### config.mk
export PLATFORM = asap7
export DESIGN_NAME = mem_access_stage
export DESIGN_NICKNAME = d
export VERILOG_FILES = /design/src/rtl/riscv_pkg.sv /design/src/rtl/load_extend.sv /design/src/rtl/mem_access_stage.sv
export SDC_FILE = /design/constraint.sdc
export NUM_CORES = 1
export LEC_CHECK = 0
export BUFFER_PORTS_ARGS = -buffer_cell BUFx2_ASAP7_75t_R
export CAP_MARGIN = 20
export CORE_ASPECT_RATIO = 1.1
export CORE_MARGIN = 0.5
export CORE_UTILIZATION = 55
export CORNER = BC
export CTS_BUF_LIST = BUFx8_ASAP7_75t_R
export DETAILED_ROUTE_END_ITERATION = 10
export HOLD_SLACK_MARGIN = 2.0
export PLACE_DENSITY = 0.86
export SYNTH_ARGS = -nofsm -noshare
export SYNTH_HDL_FRONTEND = slang
export SYNTH_SLANG_ARGS = --single-unit
### constraint.sdc
# times in ps, capacitances in fF
create_clock -name clk -period 297 [get_ports clk]
set_input_delay 14.85 -clock clk [delete_from_list [all_inputs] [get_ports clk]]
set_output_delay 14.85 -clock clk [all_outputs]
set_load 2 [all_outputs]
### src/rtl/riscv_pkg.sv
// Shared RV32I load/store encodings and the MEM-stage FSM state type.
package riscv_pkg;

    localparam logic [2:0] F3_LB  = 3'b000;
    localparam logic [2:0] F3_LH  = 3'b001;
    localparam logic [2:0] F3_LW  = 3'b010;
    localparam logic [2:0] F3_LBU = 3'b100;
    localparam logic [2:0] F3_LHU = 3'b101;
    localparam logic [2:0] F3_SB  = 3'b000;
    localparam logic [2:0] F3_SH  = 3'b001;
    localparam logic [2:0] F3_SW  = 3'b010;

    typedef enum logic [1:0] {
        IDLE = 2'd0,
        BUSY = 2'd1,
        DONE = 2'd2
    } lsu_state_t;

    // Misaligned halfword/word or an encoding that is not a legal RV32I load/store.
    function automatic logic access_illegal(input logic is_load, input logic [2:0] f3,
                                            input logic [1:0] offset);
        logic bad;
        bad = 1'b1;
        if (is_load) begin
            case (f3)
                F3_LB, F3_LBU: bad = 1'b0;
                F3_LH, F3_LHU: bad = offset[0];
                F3_LW:         bad = |offset;
                default:       bad = 1'b1;
            endcase
        end else begin
            case (f3)
                F3_SB:   bad = 1'b0;
                F3_SH:   bad = offset[0];
                F3_SW:   bad = |offset;
                default: bad = 1'b1;
            endcase
        end
        return bad;
    endfunction

endpackage

### src/rtl/load_extend.sv
// Selects the addressed byte/halfword lane of a read word and sign- or zero-extends it.
module load_extend
    import riscv_pkg::*;
(
    input  logic [31:0] rdata,
    input  logic [1:0]  offset,
    input  logic [2:0]  funct3,
    output logic [31:0] result
);

    logic [7:0]  byte_lanes [4];
    logic [7:0]  byte_sel;
    logic [15:0] half_sel;

    genvar gi;
    generate
        for (gi = 0; gi < 4; gi++) begin : g_lane
            assign byte_lanes[gi] = rdata[8*gi +: 8];
        end
    endgenerate

    assign byte_sel = byte_lanes[offset];
    assign half_sel = offset[1] ? rdata[31:16] : rdata[15:0];

    always_comb begin
        case (funct3)
            F3_LB:   result = {{24{byte_sel[7]}}, byte_sel};
            F3_LBU:  result = {24'd0, byte_sel};
            F3_LH:   result = {{16{half_sel[15]}}, half_sel};
            F3_LHU:  result = {16'd0, half_sel};
            default: result = rdata;
        endcase
    end

endmodule

### src/rtl/mem_access_stage.sv
// MEM-stage load/store unit: legality check, store lane steering, req/ready bus FSM
// with timeout, and extended load data handed to MEM/WB in the DONE cycle.
module mem_access_stage
    import riscv_pkg::*;
#(
    parameter logic [7:0] TIMEOUT = 8'd255
) (
    input  logic        clk,
    input  logic        rst,
    input  logic        MemReadM,
    input  logic        MemWriteM,
    input  logic [2:0]  funct3M,
    input  logic [31:0] ALUResultM,
    input  logic [31:0] WriteDataM,
    output logic [31:0] ReadData,
    output logic        StallM,
    output logic        AccessFaultM,
    output logic        dmem_req,
    output logic        dmem_we,
    output logic [31:0] dmem_addr,
    output logic [3:0]  dmem_be,
    output logic [31:0] dmem_wdata,
    input  logic        dmem_ready,
    input  logic [31:0] dmem_rdata
);

    lsu_state_t  state_reg, state_next;
    logic [7:0]  cnt_reg, cnt_next;
    logic [31:0] addr_reg;
    logic [3:0]  be_reg;
    logic [31:0] wdata_reg;
    logic        we_reg;
    logic [2:0]  funct3_reg;
    logic [31:0] rdata_reg;

    logic        access, is_load, illegal, start, busy, timed_out;
    logic [3:0]  be_calc;
    logic [31:0] wdata_calc;
    logic [31:0] ext_data;

    // A load wins when both strobes are set; reset suppresses any new request.
    assign access  = MemReadM | MemWriteM;
    assign is_load = MemReadM;
    assign illegal = access_illegal(is_load, funct3M, ALUResultM[1:0]);
    assign start   = (state_reg == IDLE) && access && !illegal && !rst;
    assign busy    = (state_reg == BUSY);

    // TIMEOUT==0 disables the watchdog; ready in the last allowed cycle still wins.
    assign timed_out = (TIMEOUT != 8'd0) && (cnt_reg == TIMEOUT - 8'd1) && !dmem_ready;

    always_comb begin
        be_calc    = 4'b1111;
        wdata_calc = WriteDataM;
        if (!is_load) begin
            case (funct3M)
                F3_SB: begin
                    be_calc    = 4'b0001 << ALUResultM[1:0];
                    wdata_calc = {4{WriteDataM[7:0]}};
                end
                F3_SH: begin
                    be_calc    = 4'b0011 << ALUResultM[1:0];
                    wdata_calc = {2{WriteDataM[15:0]}};
                end
                default: begin
                    be_calc    = 4'b1111;
                    wdata_calc = WriteDataM;
                end
            endcase
        end
    end

    always_comb begin
        state_next = state_reg;
        cnt_next   = cnt_reg;
        case (state_reg)
            IDLE: begin
                if (start) begin
                    state_next = BUSY;
                    cnt_next   = 8'd0;
                end
            end
            BUSY: begin
                if (dmem_ready || timed_out) begin
                    state_next = DONE;
                end else if (cnt_reg != 8'hFF) begin
                    cnt_next = cnt_reg + 8'd1;
                end
            end
            DONE:    state_next = IDLE;
            default: state_next = IDLE;
        endcase
    end

    load_extend u_load_extend (
        .rdata  (dmem_rdata),
        .offset (addr_reg[1:0]),
        .funct3 (funct3_reg),
        .result (ext_data)
    );

    always_ff @(posedge clk or posedge rst) begin
        if (rst) begin
            state_reg  <= IDLE;
            cnt_reg    <= 8'd0;
            addr_reg   <= 32'd0;
            be_reg     <= 4'd0;
            wdata_reg  <= 32'd0;
            we_reg     <= 1'b0;
            funct3_reg <= 3'd0;
            rdata_reg  <= 32'd0;
        end else begin
            state_reg <= state_next;
            cnt_reg   <= cnt_next;
            if (start) begin
                addr_reg   <= ALUResultM;
                be_reg     <= be_calc;
                wdata_reg  <= wdata_calc;
                we_reg     <= !is_load;
                funct3_reg <= funct3M;
            end
            if (busy) begin
                if (dmem_ready) begin
                    rdata_reg <= we_reg ? 32'd0 : ext_data;
                end else if (timed_out) begin
                    rdata_reg <= 32'd0;
                end
            end
        end
    end

    assign dmem_req     = busy;
    assign dmem_we      = busy && we_reg;
    assign dmem_addr    = busy ? {addr_reg[31:2], 2'b00} : 32'd0;
    assign dmem_be      = busy ? be_reg : 4'd0;
    assign dmem_wdata   = busy ? wdata_reg : 32'd0;
    assign StallM       = busy || start;
    assign AccessFaultM = ((state_reg == IDLE) && access && illegal && !rst) || (busy && timed_out);
    assign ReadData     = (state_reg == DONE) ? rdata_reg : 32'd0;

endmodule

### asap7_excerpts/config.mk
# Excerpt of asap7/config.mk
# The design's config.mk overrides what is set with ?=.
export DONT_USE_CELLS          = *x1p*_ASAP7* *xp*_ASAP7*
export DONT_USE_CELLS          += SDF* ICG*
export IO_PLACER_H             ?= M4
export IO_PLACER_V             ?= M5
export MIN_ROUTING_LAYER       ?= M2
export MIN_CLK_ROUTING_LAYER   ?= M4
export MAX_ROUTING_LAYER       ?= M7
### asap7_excerpts/tech.lef
# Excerpt of asap7/lef/asap7_tech_1x_201209.lef
LAYER M1
  TYPE ROUTING ;
  DIRECTION VERTICAL ;
  PITCH 0.036 ;
  WIDTH 0.018 ;
END M1
LAYER M2
  TYPE ROUTING ;
  DIRECTION HORIZONTAL ;
  WIDTH 0.018 ;
  PITCH 0.045 0.036 ;
END M2
LAYER M3
  TYPE ROUTING ;
  DIRECTION VERTICAL ;
  PITCH 0.036 ;
  WIDTH 0.018 ;
END M3
LAYER M4
  TYPE ROUTING ;
  DIRECTION HORIZONTAL ;
  PITCH 0.048 ;
  WIDTH 0.024 ;
END M4
LAYER M5
  TYPE ROUTING ;
  DIRECTION VERTICAL ;
  PITCH 0.048 ;
  WIDTH 0.024 ;
END M5
LAYER M6
  TYPE ROUTING ;
  DIRECTION HORIZONTAL ;
  PITCH 0.064 ;
  WIDTH 0.032 ;
END M6
LAYER M7
  TYPE ROUTING ;
  DIRECTION VERTICAL ;
  PITCH 0.064 ;
  WIDTH 0.032 ;
  TYPE ROUTING ;
  DIRECTION VERTICAL ;
END M7
# Excerpt of asap7/lef/asap7sc7p5t_28_R_1x_220121a.lef
SITE asap7sc7p5t
  CLASS CORE ;
  SIZE 0.054 BY 0.270 ;
END asap7sc7p5t
### asap7_excerpts/setRC.tcl
# Excerpt of asap7/setRC.tcl
# Resistance in kohm and capacitance in fF, per um of wire. Final timing uses extracted values instead.
set_layer_rc -layer M2 -resistance 4.62311E-02 -capacitance 1.84542E-01
set_layer_rc -layer M3 -resistance 3.63251E-02 -capacitance 1.53955E-01
set_layer_rc -layer M4 -resistance 2.03083E-02 -capacitance 1.89434E-01
set_layer_rc -layer M5 -resistance 1.93005E-02 -capacitance 1.71593E-01
set_layer_rc -layer M6 -resistance 1.18619E-02 -capacitance 1.76146E-01
set_layer_rc -layer M7 -resistance 1.25311E-02 -capacitance 1.47030E-01
set_wire_rc -signal -resistance 3.23151E-02 -capacitance 1.73323E-01
set_wire_rc -clock -resistance 5.13971E-02 -capacitance 1.44549E-01
### asap7_excerpts/cells.lib
/* Parts of the Liberty data used for synthesis and timing (excerpt, values as in the source). It
   holds, for a selection of cell families, the type with the most instances after synthesis. It
   also covers part of the worst setup path after layout. Delay tables are given for some arcs of
   that path, cut to the rows and columns near its slews and loads. Where several tables fit an
   arc's edges, the slowest sets its delay; tables that set no delay on this path are left out. The
   other tables are samples, cut to their first index points. Units and nominal conditions, the same
   in each file, are given once. Other cells, attributes and tables are omitted. */
/* asap7/lib/NLDM/asap7sc7p5t_AO_RVT_FF_nldm_211120.lib.gz */
library (asap7sc7p5t_AO_RVT_FF_nldm_211120) {
  delay_model : table_lookup;
  capacitive_load_unit (1,ff);
  leakage_power_unit : "1pW";
  time_unit : "1ps";
  voltage_unit : "1V";
  nom_temperature : 0;
  nom_voltage : 0.77;
  operating_conditions (PVT_0P77V_0C) {
    process : 1;
    temperature : 0;
    voltage : 0.77;
  }
  lu_table_template (delay_template_7x7_x1) {
    variable_1 : input_net_transition;
    variable_2 : total_output_net_capacitance;
  }
  cell (AO21x2_ASAP7_75t_R) {
    area : 0.10206;
    pin (Y) {
      direction : output;
      function : "(A1 * A2) + (B)";
      timing () {
        related_pin : "B";
        timing_sense : positive_unate;
        timing_type : combinational;
        when : "(!A1 * A2)";
        cell_fall (delay_template_7x7_x1) {
          index_1 ("20, 40, 80");
          index_2 ("5.76, 11.52, 23.04, 46.08");
          values ( \
            "28.1465, 35.3374, 48.9402, 75.6825", \
            "32.0717, 39.3803, 53.0092, 79.7705", \
            "37.9979, 45.4387, 59.1884, 86.004" \
          );
        }
      }
    }
    pin (A1) {
      direction : input;
      capacitance : 0.619635;
    }
    pin (A2) {
      direction : input;
      capacitance : 0.635558;
    }
    pin (B) {
      direction : input;
      capacitance : 0.635811;
    }
  }
}
/* asap7/lib/NLDM/asap7sc7p5t_INVBUF_RVT_FF_nldm_220122.lib.gz */
library (asap7sc7p5t_INVBUF_RVT_FF_nldm_211120) {
  lu_table_template (delay_template_7x7_x1) {
    variable_1 : input_net_transition;
    variable_2 : total_output_net_capacitance;
  }
  cell (BUFx10_ASAP7_75t_R) {
    area : 0.20412;
    pin (Y) {
      direction : output;
      function : "A";
      timing () {
        related_pin : "A";
        timing_sense : positive_unate;
        timing_type : combinational;
        cell_fall (delay_template_7x7_x1) {
          index_1 ("20, 40, 80");
          index_2 ("11.52, 23.04, 46.08, 92.16");
          values ( \
            "23.0289, 26.5795, 32.8028, 44.3868", \
            "28.781, 32.426, 38.7152, 50.2992", \
            "36.8139, 40.6709, 47.1225, 58.8231" \
          );
        }
      }
    }
    pin (A) {
      direction : input;
      capacitance : 1.3354;
    }
  }
  cell (BUFx2_ASAP7_75t_R) {
    area : 0.0729;
    pin (Y) {
      direction : output;
      function : "A";
      timing () {
        related_pin : "A";
        timing_sense : positive_unate;
        timing_type : combinational;
        cell_rise (delay_template_7x7_x1) {
          index_1 ("20, 40");
          index_2 ("1.44, 2.88, 5.76");
          values ( \
            "17.1077, 19.4002, 23.4934", \
            "20.8177, 23.184, 27.2907" \
          );
        }
      }
    }
    pin (A) {
      direction : input;
      capacitance : 0.577042;
    }
  }
  cell (INVx2_ASAP7_75t_R) {
    area : 0.05832;
    pin (Y) {
      direction : output;
      function : "!A";
      timing () {
        related_pin : "A";
        timing_sense : negative_unate;
        timing_type : combinational;
        cell_fall (delay_template_7x7_x1) {
          index_1 ("10, 20, 40");
          index_2 ("5.76, 11.52");
          values ( \
            "11.1566, 17.8942", \
            "14.151, 21.0103", \
            "18.3764, 26.9845" \
          );
        }
      }
    }
    pin (A) {
      direction : input;
      capacitance : 1.32045;
    }
  }
}
/* asap7/lib/NLDM/asap7sc7p5t_SIMPLE_RVT_FF_nldm_211120.lib.gz */
library (asap7sc7p5t_SIMPLE_RVT_FF_nldm_250407) {
  lu_table_template (delay_template_7x7) {
    variable_1 : input_net_transition;
    variable_2 : total_output_net_capacitance;
  }
  power_lut_template (power_template_7x7) {
    variable_1 : input_transition_time;
    variable_2 : total_output_net_capacitance;
  }
  cell (NAND2x1_ASAP7_75t_R) {
    area : 0.08748;
    cell_leakage_power : 73.0228;
    leakage_power () {
      value : 73.0228;
    }
    pin (Y) {
      direction : output;
      function : "(!A) + (!B)";
      timing () {
        related_pin : "A";
        timing_sense : negative_unate;
        timing_type : combinational;
        cell_rise (delay_template_7x7) {
          index_1 ("20, 40, 80");
          index_2 ("0.72, 1.44, 2.88");
          values ( \
            "12.2943, 14.6909, 18.764", \
            "16.4925, 19.5726, 24.8797", \
            "22.6271, 26.6672, 33.6571" \
          );
        }
      }
      internal_power () {
        related_pin : "B";
        rise_power (power_template_7x7) {
          index_1 ("5, 10");
          index_2 ("0.72, 1.44");
          values ( \
            "0.258992, 0.283162", \
            "0.236216, 0.257186" \
          );
        }
      }
    }
    pin (A) {
      direction : input;
      capacitance : 1.07898;
    }
    pin (B) {
      direction : input;
      capacitance : 1.08055;
    }
  }
  cell (NOR2x1_ASAP7_75t_R) {
    area : 0.08748;
    cell_leakage_power : 45.8729;
    leakage_power () {
      value : 45.8729;
    }
    pin (Y) {
      direction : output;
      function : "(!A * !B)";
    }
    pin (A) {
      direction : input;
      capacitance : 1.08944;
    }
    pin (B) {
      direction : input;
      capacitance : 1.10419;
    }
  }
  cell (OR4x1_ASAP7_75t_R) {
    area : 0.10206;
    pin (Y) {
      direction : output;
      function : "(A) + (B) + (C) + (D)";
      timing () {
        related_pin : "B";
        timing_sense : positive_unate;
        timing_type : combinational;
        cell_fall (delay_template_7x7) {
          index_1 ("10, 20, 40");
          index_2 ("2.88, 5.76");
          values ( \
            "32.2623, 40.1823", \
            "34.3977, 42.3257", \
            "38.4304, 46.4657" \
          );
        }
      }
    }
    pin (A) {
      direction : input;
      capacitance : 0.65693;
    }
    pin (B) {
      direction : input;
      capacitance : 0.613645;
    }
    pin (C) {
      direction : input;
      capacitance : 0.612334;
    }
    pin (D) {
      direction : input;
      capacitance : 0.630443;
    }
  }
}
/* asap7/lib/NLDM/asap7sc7p5t_SEQ_RVT_FF_nldm_220123.lib */
library (asap7sc7p5t_SEQ_RVT_FF_nldm_220123) {
  lu_table_template (delay_template_7x7) {
    variable_1 : input_net_transition;
    variable_2 : total_output_net_capacitance;
  }
  power_lut_template (passive_power_template_7x1) {
    variable_1 : input_transition_time;
  }
  cell (DFFASRHQNx1_ASAP7_75t_R) {
    area : 0.37908;
    leakage_power () {
      value : 190.671;
    }
    pin (QN) {
      direction : output;
      function : "IQN";
      timing () {
        related_pin : "CLK";
        timing_sense : non_unate;
        timing_type : rising_edge;
        cell_rise (delay_template_7x7) {
          index_1 ("10, 20");
          index_2 ("0.72, 1.44, 2.88");
          values ( \
            "38.459, 42.001, 47.8334", \
            "41.1668, 44.7092, 50.5411" \
          );
        }
      }
    }
    pin (CLK) {
      direction : input;
      capacitance : 0.503152;
      internal_power () {
        when : "(!D * !RESETN * !SETN * !QN)";
        rise_power (passive_power_template_7x1) {
          index_1 ("5, 10");
          values ( \
            "0.3345, 0.32966" \
          );
        }
      }
    }
    pin (D) {
      direction : input;
      capacitance : 0.623429;
    }
    pin (RESETN) {
      direction : input;
      capacitance : 0.802909;
    }
    pin (SETN) {
      direction : input;
      capacitance : 1.16446;
    }
    ff (IQN,IQNN) {
      clear : "!SETN";
      clocked_on : "CLK";
      next_state : "!D";
      preset : "!RESETN";
    }
  }
}
# Yosys cells after proc, flatten, opt, wreduce, memory -nomap -nowiden
# Cells that the tools add are included.
# W data, S select, Z words.
[totals]
reg_bits = 114
in_bits = 104
output_inout_bits = 104
wordCells = 81
[op_classes]
addsub = 1
n_lt_le_gt_ge = 1
eq_ne = 15
shifts = 2
mux = 26
n_bitwise = 2
reduce_logical = 26
[ops]
columns = ["op", "n"]
rows = [
  ["$mux W32", 7],
  ["$pmux W32 S4", 1],
  ["$pmux W32 S2", 1],
  ["$mux W8", 5],
  ["$bmux W8 S2", 1],
  ["$mux W16", 1],
  ["$pmux W8 S2", 1],
  ["$eq A3 B3 Y1 const B", 4],
  ["$add A8 B1 Y8 const B", 1],
  ["$eq A8 B8 Y1 const B", 1],
  ["$logic_and A1 B1 Y1", 8],
  ["$mux W4", 2],
  ["$ne A8 B8 Y1 const B", 1],
  ["$pmux W4 S2", 1],
  ["$eq A3 B1 Y1 const B", 2],
  ["$logic_not A3 Y1", 2],
  ["$pmux W1 S3", 2],
  ["$reduce_or A2 Y1", 3],
  ["$logic_not A1 Y1", 4],
  ["$mux W2", 2],
  ["$ne A2 B1 Y1 const B", 2],
  ["$ne A2 B2 Y1 const B", 2],
  ["$pmux W2 S2", 1],
  ["$reduce_and A2 Y1", 2],
  ["13 further kinds", 16],
]

# Logic depth before layout (Yosys ltp)
[depth]
ltp_word = 9
mapped_depth = 8
ltp_nobuf = 6

# Cells and area by module
# Synthesis repeated with hierarchy kept, for this count alone.
[unflattened]
hier_cells = 694
hier_area_um2 = 96.826
[by_module_without_submodules]
columns = ["mod", "n_inst", "cells_per_inst", "area_each_um2", "seq_area_each_um2"]
rows = [
  ["mem_access_stage", 1, 611, 87.247, 43.215],
  ["load_extend", 1, 83, 9.579, 0.000],
]

# Worst setup path before layout
# OpenSTA, ideal clock, no wires.
[synth_timing]
path_type = "reg-to-reg"
start = "reg state_reg[1]"
end = "reg addr_reg[0]"
setup_time_ps = 14.7
arrival_ps = 189.3
required_ps = 282.3
setup_slack_ps = 93.0
path_stages_with_launch = 9
n_path_buf = 3
period_less_slack_ps = 204.0
path_cell_list = "DFFASRHQNx1 > BUFx6f > INVx3 > OR4x1 > AO21x1 > BUFx3 > BUFx4f > NAND2x1 > OA21x2"
[synth_between]
elab_chain_len = 4
[synth_lines]
columns = ["element", "line_no", "text"]
rows = [
  ["start: declaration", "mem_access_stage.sv:27", "lsu_state_t state_reg, state_next;"],
  ["start signal: assignment", "mem_access_stage.sv:112", "state_reg <= state_next;"],
  ["$logic_not A2 Y1", "mem_access_stage.sv:45", "assign start = (state_reg == IDLE) && access && !illegal && !rst;"],
  ["$logic_and A1 B1 Y1 (3 in series)", "mem_access_stage.sv:45", ""],
  ["end signal: assignment", "mem_access_stage.sv:115", "addr_reg <= ALUResultM;"],
  ["end: declaration", "mem_access_stage.sv:29", "logic [31:0] addr_reg;"],
]
# No other way between the ends.
# A chain may end at the register's enable or synchronous reset.

# Final worst setup path
[layout_timing]
start = "reg state_reg[0]"
end = "out StallM"
[layout_between]
elab_chain_len = 5
word_cells_on_any_way = 6
cone_classes = "1 x eq/ne; 5 x reduce/logical"
[layout_lines]
columns = ["element", "line_no", "text"]
rows = [
  ["$logic_not A2 Y1", "mem_access_stage.sv:45", ""],
  ["$logic_and A1 B1 Y1 (3 in series)", "mem_access_stage.sv:45", ""],
  ["$logic_or A1 B1 Y1 (*)", "mem_access_stage.sv:136", "assign StallM = busy || start;"],
  ["end: declaration", "mem_access_stage.sv:16", "output logic StallM,"],
]
# Every way passes the cells marked *; elsewhere a longest branch is shown, timed or not.

# The excerpt's cells in the synthesized netlist
[synth_cell_usage]
columns = ["cell", "n", "total_area_um2"]
rows = [
  ["DFFASRHQNx1", 114, 43.215],
  ["NAND2x1", 86, 7.523],
  ["NOR2x1", 78, 6.823],
  ["BUFx2", 40, 2.916],
  ["OR4x1", 7, 0.714],
  ["INVx2", 1, 0.058],
  ["types not in the excerpt (31)", 348, 33.753],
  ["total", 674, 95.003],
]

# Cell delays on the worst setup path of the routed design
# With extracted wires. A load is pins plus wire; the timer also models wire resistance, so a delay can differ from the table's value at that load.
[layout_launch]
path_type = "reg-to-output"
launch_clock_arrival_ps = 46.1
[layout_arcs]
columns = ["cell", "pins", "edges", "input_wire_delay_ps", "input_transition_ps", "fanout", "load_fF", "cell_delay_ps", "out_arrival_ps"]
rows = [
  ["DFFASRHQNx1", "CLK -> QN", "rise -> rise", 0.0, 11.1, 2, 2.14, 45.1, 91.1],
  ["INVx2", "A -> Y", "rise -> fall", 0.2, 23.1, 9, 7.83, 17.1, 108.4],
  ["OR4x1", "B -> Y", "fall -> fall", 0.2, 24.5, 3, 3.69, 37.4, 146.0],
  ["AO21x2", "B -> Y", "fall -> fall", 0.2, 25.7, 11, 15.22, 37.8, 184.0],
  ["BUFx10", "A -> Y", "fall -> fall", 1.6, 46.7, 45, 44.79, 36.4, 222.0],
  ["NAND2x1", "A -> Y", "fall -> rise", 4.2, 36.6, 1, 0.87, 16.4, 242.6],
  ["BUFx2", "A -> Y", "rise -> rise", 0.1, 23.1, 1, 2.15, 18.7, 261.5],
]
[layout_path_end]
arrival_ps = 261.7
required_ps = 282.1
setup_slack_ps = 20.5

==> impl_metrics.csv <==
group,metric,value,unit
sta,relSlewSlack,0.466,
final_layout,antennaDiodeCount,0,
clocking,clkTransAtPathRegs,11,ps
detailed_routing,ant_nets,0,
final_layout,final_area,130,um2
logic_synthesis,synth_cells,674,
floorplan,rows,50,
global_route,grt-ovfl-total,0,
placed_design,placed_area,115,um2
setup_path,startpoint_type,"register",
detailed_routing,via_count,8514,
sta,setup_viol,0,
detailed_routing,drc,0,
sta,finalWorstPathRequiredPeriod,277,ps
global_route,grt_pass1_wl,3.78,mm
sta,max_freq,3.62,GHz
pwr,power_density,17000,mW/mm2
setup_path,cp_data_required_time,282,ps
sta,fin_skew,2.57,ps
logic_synthesis,ys_types,37,
clocking,clockBufferDepth,2,
floorplan,chipHeight,14.8,um
sta,slew_viol_final,0,
outcome,status,"finished, final reports clean",
clocking,cts_tree,"built",
final_layout,regArea,43.2,um2
clocking,clk_latency,46,ps
floorplan,initial_utilization,0.564,
clocking,cts_root_buf,"BUFx8",
detailed_routing,drt-total-wl,2.45,mm
global_route,grt_pass1_vias,7957,
flow_run,cap_violations,0,
setup_path,cp-end-kind,"primary output",
clocking,cts_buffers,17,
sta,fin_crit_sh,0.931,
final_layout,final_util,0.775,
logic_synthesis,yosysSeqAreaShare,0.455,
logic_synthesis,yosysWarnings,1,
worst_hold_path,hold_class,"input port to register",
detailed_routing,drt-pass1-iter-count,4,
placed_design,place.gp.congestion,0.589,
sta,hold_viol,0,
sta,rsz0062_at_grt,"no",
floorplan,top_level_ports,208,
final_layout,syn_to_final_growth,37.3,%
logic_synthesis,ys_ff_latch,114,
clocking,clock_sinks,114,
final_layout,drive_gt1_frac,0.472,
placed_design,placed_cells,1055,
global_route,track_usage,0.150,
sta,tightestPinTransition,171,ps
logic_synthesis,avgSynthCellArea,0.141,um2
global_route,grt_max_degree,68,
setup_path,arrival,262,ps
placed_design,dp.final_hpwl,1.57,mm
setup_path,cp_max_fo,45,
logic_synthesis,syn_area,95.0,um2
clocking,htree_levels,4,
detailed_routing,routedWlPerCell,1.98,um
floorplan,die_area,200,um2
final_layout,nNetsFinal,1231,
final_layout,fin_cells,1238,
final_layout,multi_input_area,45.2,um2
final_layout,final_common_cell,"BUFx2",
floorplan,die_w,13.5,um
setup_path,crit_type,"register to primary output",
worst_hold_path,hold_depth,3,
final_layout,nFillCells,744,
pwr,ir_drop,0.00488,V
setup_path,r2r_cells,5,
detailed_routing,first_iter_violations,213,
placed_design,portBuffers,205,
floorplan,core-area,168,um2
sta,fin_tns_setup,0,ps
pwr,p_leak,66.5,nW
final_layout,layout_common_cells,"BUFx2, DFFASRHQNx1, TIEHIx1",
detailed_routing,routed_via_density,6.88,
[cell usage after synthesis]
| cell | n | share of area |
|---|---|---|
| OA21x2 | 76 | 0.082 |
| AND3x2 | 1 | 0.0011 |
| AO32x1 | 2 | 0.0025 |
| AOI221x1 | 4 | 0.0086 |
| AND5x1 | 4 | 0.0049 |
| OA31x2 | 1 | 0.0023 |
| AND3x1 | 31 | 0.029 |
| AO221x1 | 17 | 0.026 |
| BUFx6f | 2 | 0.0031 |
| NOR3x1 | 1 | 0.0017 |
| AND4x1 | 2 | 0.0021 |
| AO21x1 | 56 | 0.052 |
| AOI22x1 | 1 | 0.0015 |
| INVx1 | 49 | 0.023 |
| AO222x2 | 4 | 0.0074 |
| OA211x2 | 15 | 0.018 |
| AO22x1 | 10 | 0.014 |
| TIEHIx1 | 1 | 0.00046 |
| OAI21x1 | 4 | 0.0049 |
| DFFASRHQNx1 | 114 | 0.45 |
| OR2x2 | 8 | 0.0074 |
| AND2x2 | 24 | 0.022 |
| AOI21x1 | 3 | 0.0037 |
| OAI22x1 | 9 | 0.014 |
| TIELOx1 | 1 | 0.00046 |
| INVx2 | 1 | 0.00061 |
| NOR2x1 | 78 | 0.072 |
| BUFx4f | 6 | 0.0074 |
| OR3x1 | 7 | 0.0064 |
| NAND2x1 | 86 | 0.079 |
| NAND2x2 | 1 | 0.0015 |
| AO211x2 | 1 | 0.0025 |
| BUFx2 | 40 | 0.031 |
| XNOR2x2 | 1 | 0.0017 |
| OR4x1 | 7 | 0.0075 |
| INVx3 | 2 | 0.0015 |
| BUFx3 | 4 | 0.0037 |
[what timing repair did]
action                                  in CTS  in global routing
gates resized for setup                      0                  1
hold buffers                               151                  1
setup buffers                                0                  0
hold endpoints to repair                   100                  1
endpoints found under the setup margin       0                  1
[cell type report]
type                            count  area share
Inverter                           52      0.0181
Sequential cell                   114       0.331
Tie cell                          116      0.0389
Tap cell                          100      0.0223
Multi-Input combinational cell    455       0.346
Clock buffer                       19      0.0255
Timing Repair Buffer              371       0.212
Clock inverter                     11     0.00603
[critical path, stage by stage, from the launching register on]
cell         delay [ps]
DFFASRHQNx1          45
INVx2                17
OR4x1                37
AO21x2               38
BUFx10               36
NAND2x1              16
BUFx2                19
[final timing paths]
kind                                from       endpoint  slack [ps]
max in group asynchronous            rst   addr_reg[31]         233
min in group asynchronous            rst     cnt_reg[5]          12
hold reg to reg             rdata_reg[9]   rdata_reg[9]          41
setup reg to reg             addr_reg[1]  rdata_reg[16]          58
hold / removal             ALUResultM[0]    addr_reg[0]           5
setup / recovery            state_reg[0]         StallM          20
[metal layers]
| layer | routed length (um) | share of wire | global-route usage | vias to the layer above |
|---|---|---|---|---|
| M2 | 725 | 0.30 | 0.326 | 4477 |
| M1 | - | - | - | 3085 |
| M7 | 0 | 0 | 0 | - |
| M4 | 387 | 0.16 | 0.0523 | 124 |
| M5 | 81 | 0.033 | 0.0397 | 0 |
| M6 | 0 | 0 | 0 | 0 |
| M3 | 1260 | 0.51 | 0.317 | 828 |
[report_power, final]
part	internal, mW	leakage, nW	switching (mW)
Sequential	0.755	13.3	0.156
Combinational	0.404	49.7	0.356
Clock	0.304	3.41	0.238
Total	1.46	66.5	0.750
[cells by family (layout without fill, tap and decap cells)]
kind of cell | count (synthesis) | after routing | synth area share
AO/OA/AOI/OAI | 203 | 204 | 0.239
XOR/XNOR | 1 | 1 | 0.00169
flip-flops | 114 | 114 | 0.455
buffers and inverters | 104 | 453 | 0.0695
AND/OR/NAND/NOR | 250 | 250 | 0.234
other | 2 | 116 | 0.000921
[metrics by stage]
stage                     power [mW]  worst slack [ps]  hold slack, ps
after floorplan                 1.48              71.3            19.7
after global placement          1.60              65.4            31.2
after detailed placement        1.61              63.6            31.4
after CTS                       2.20              13.8            3.63
after global routing            2.27              7.53            3.63
final                           2.21              20.5            5.33
Note: power is estimated with default switching activity, not from simulation.
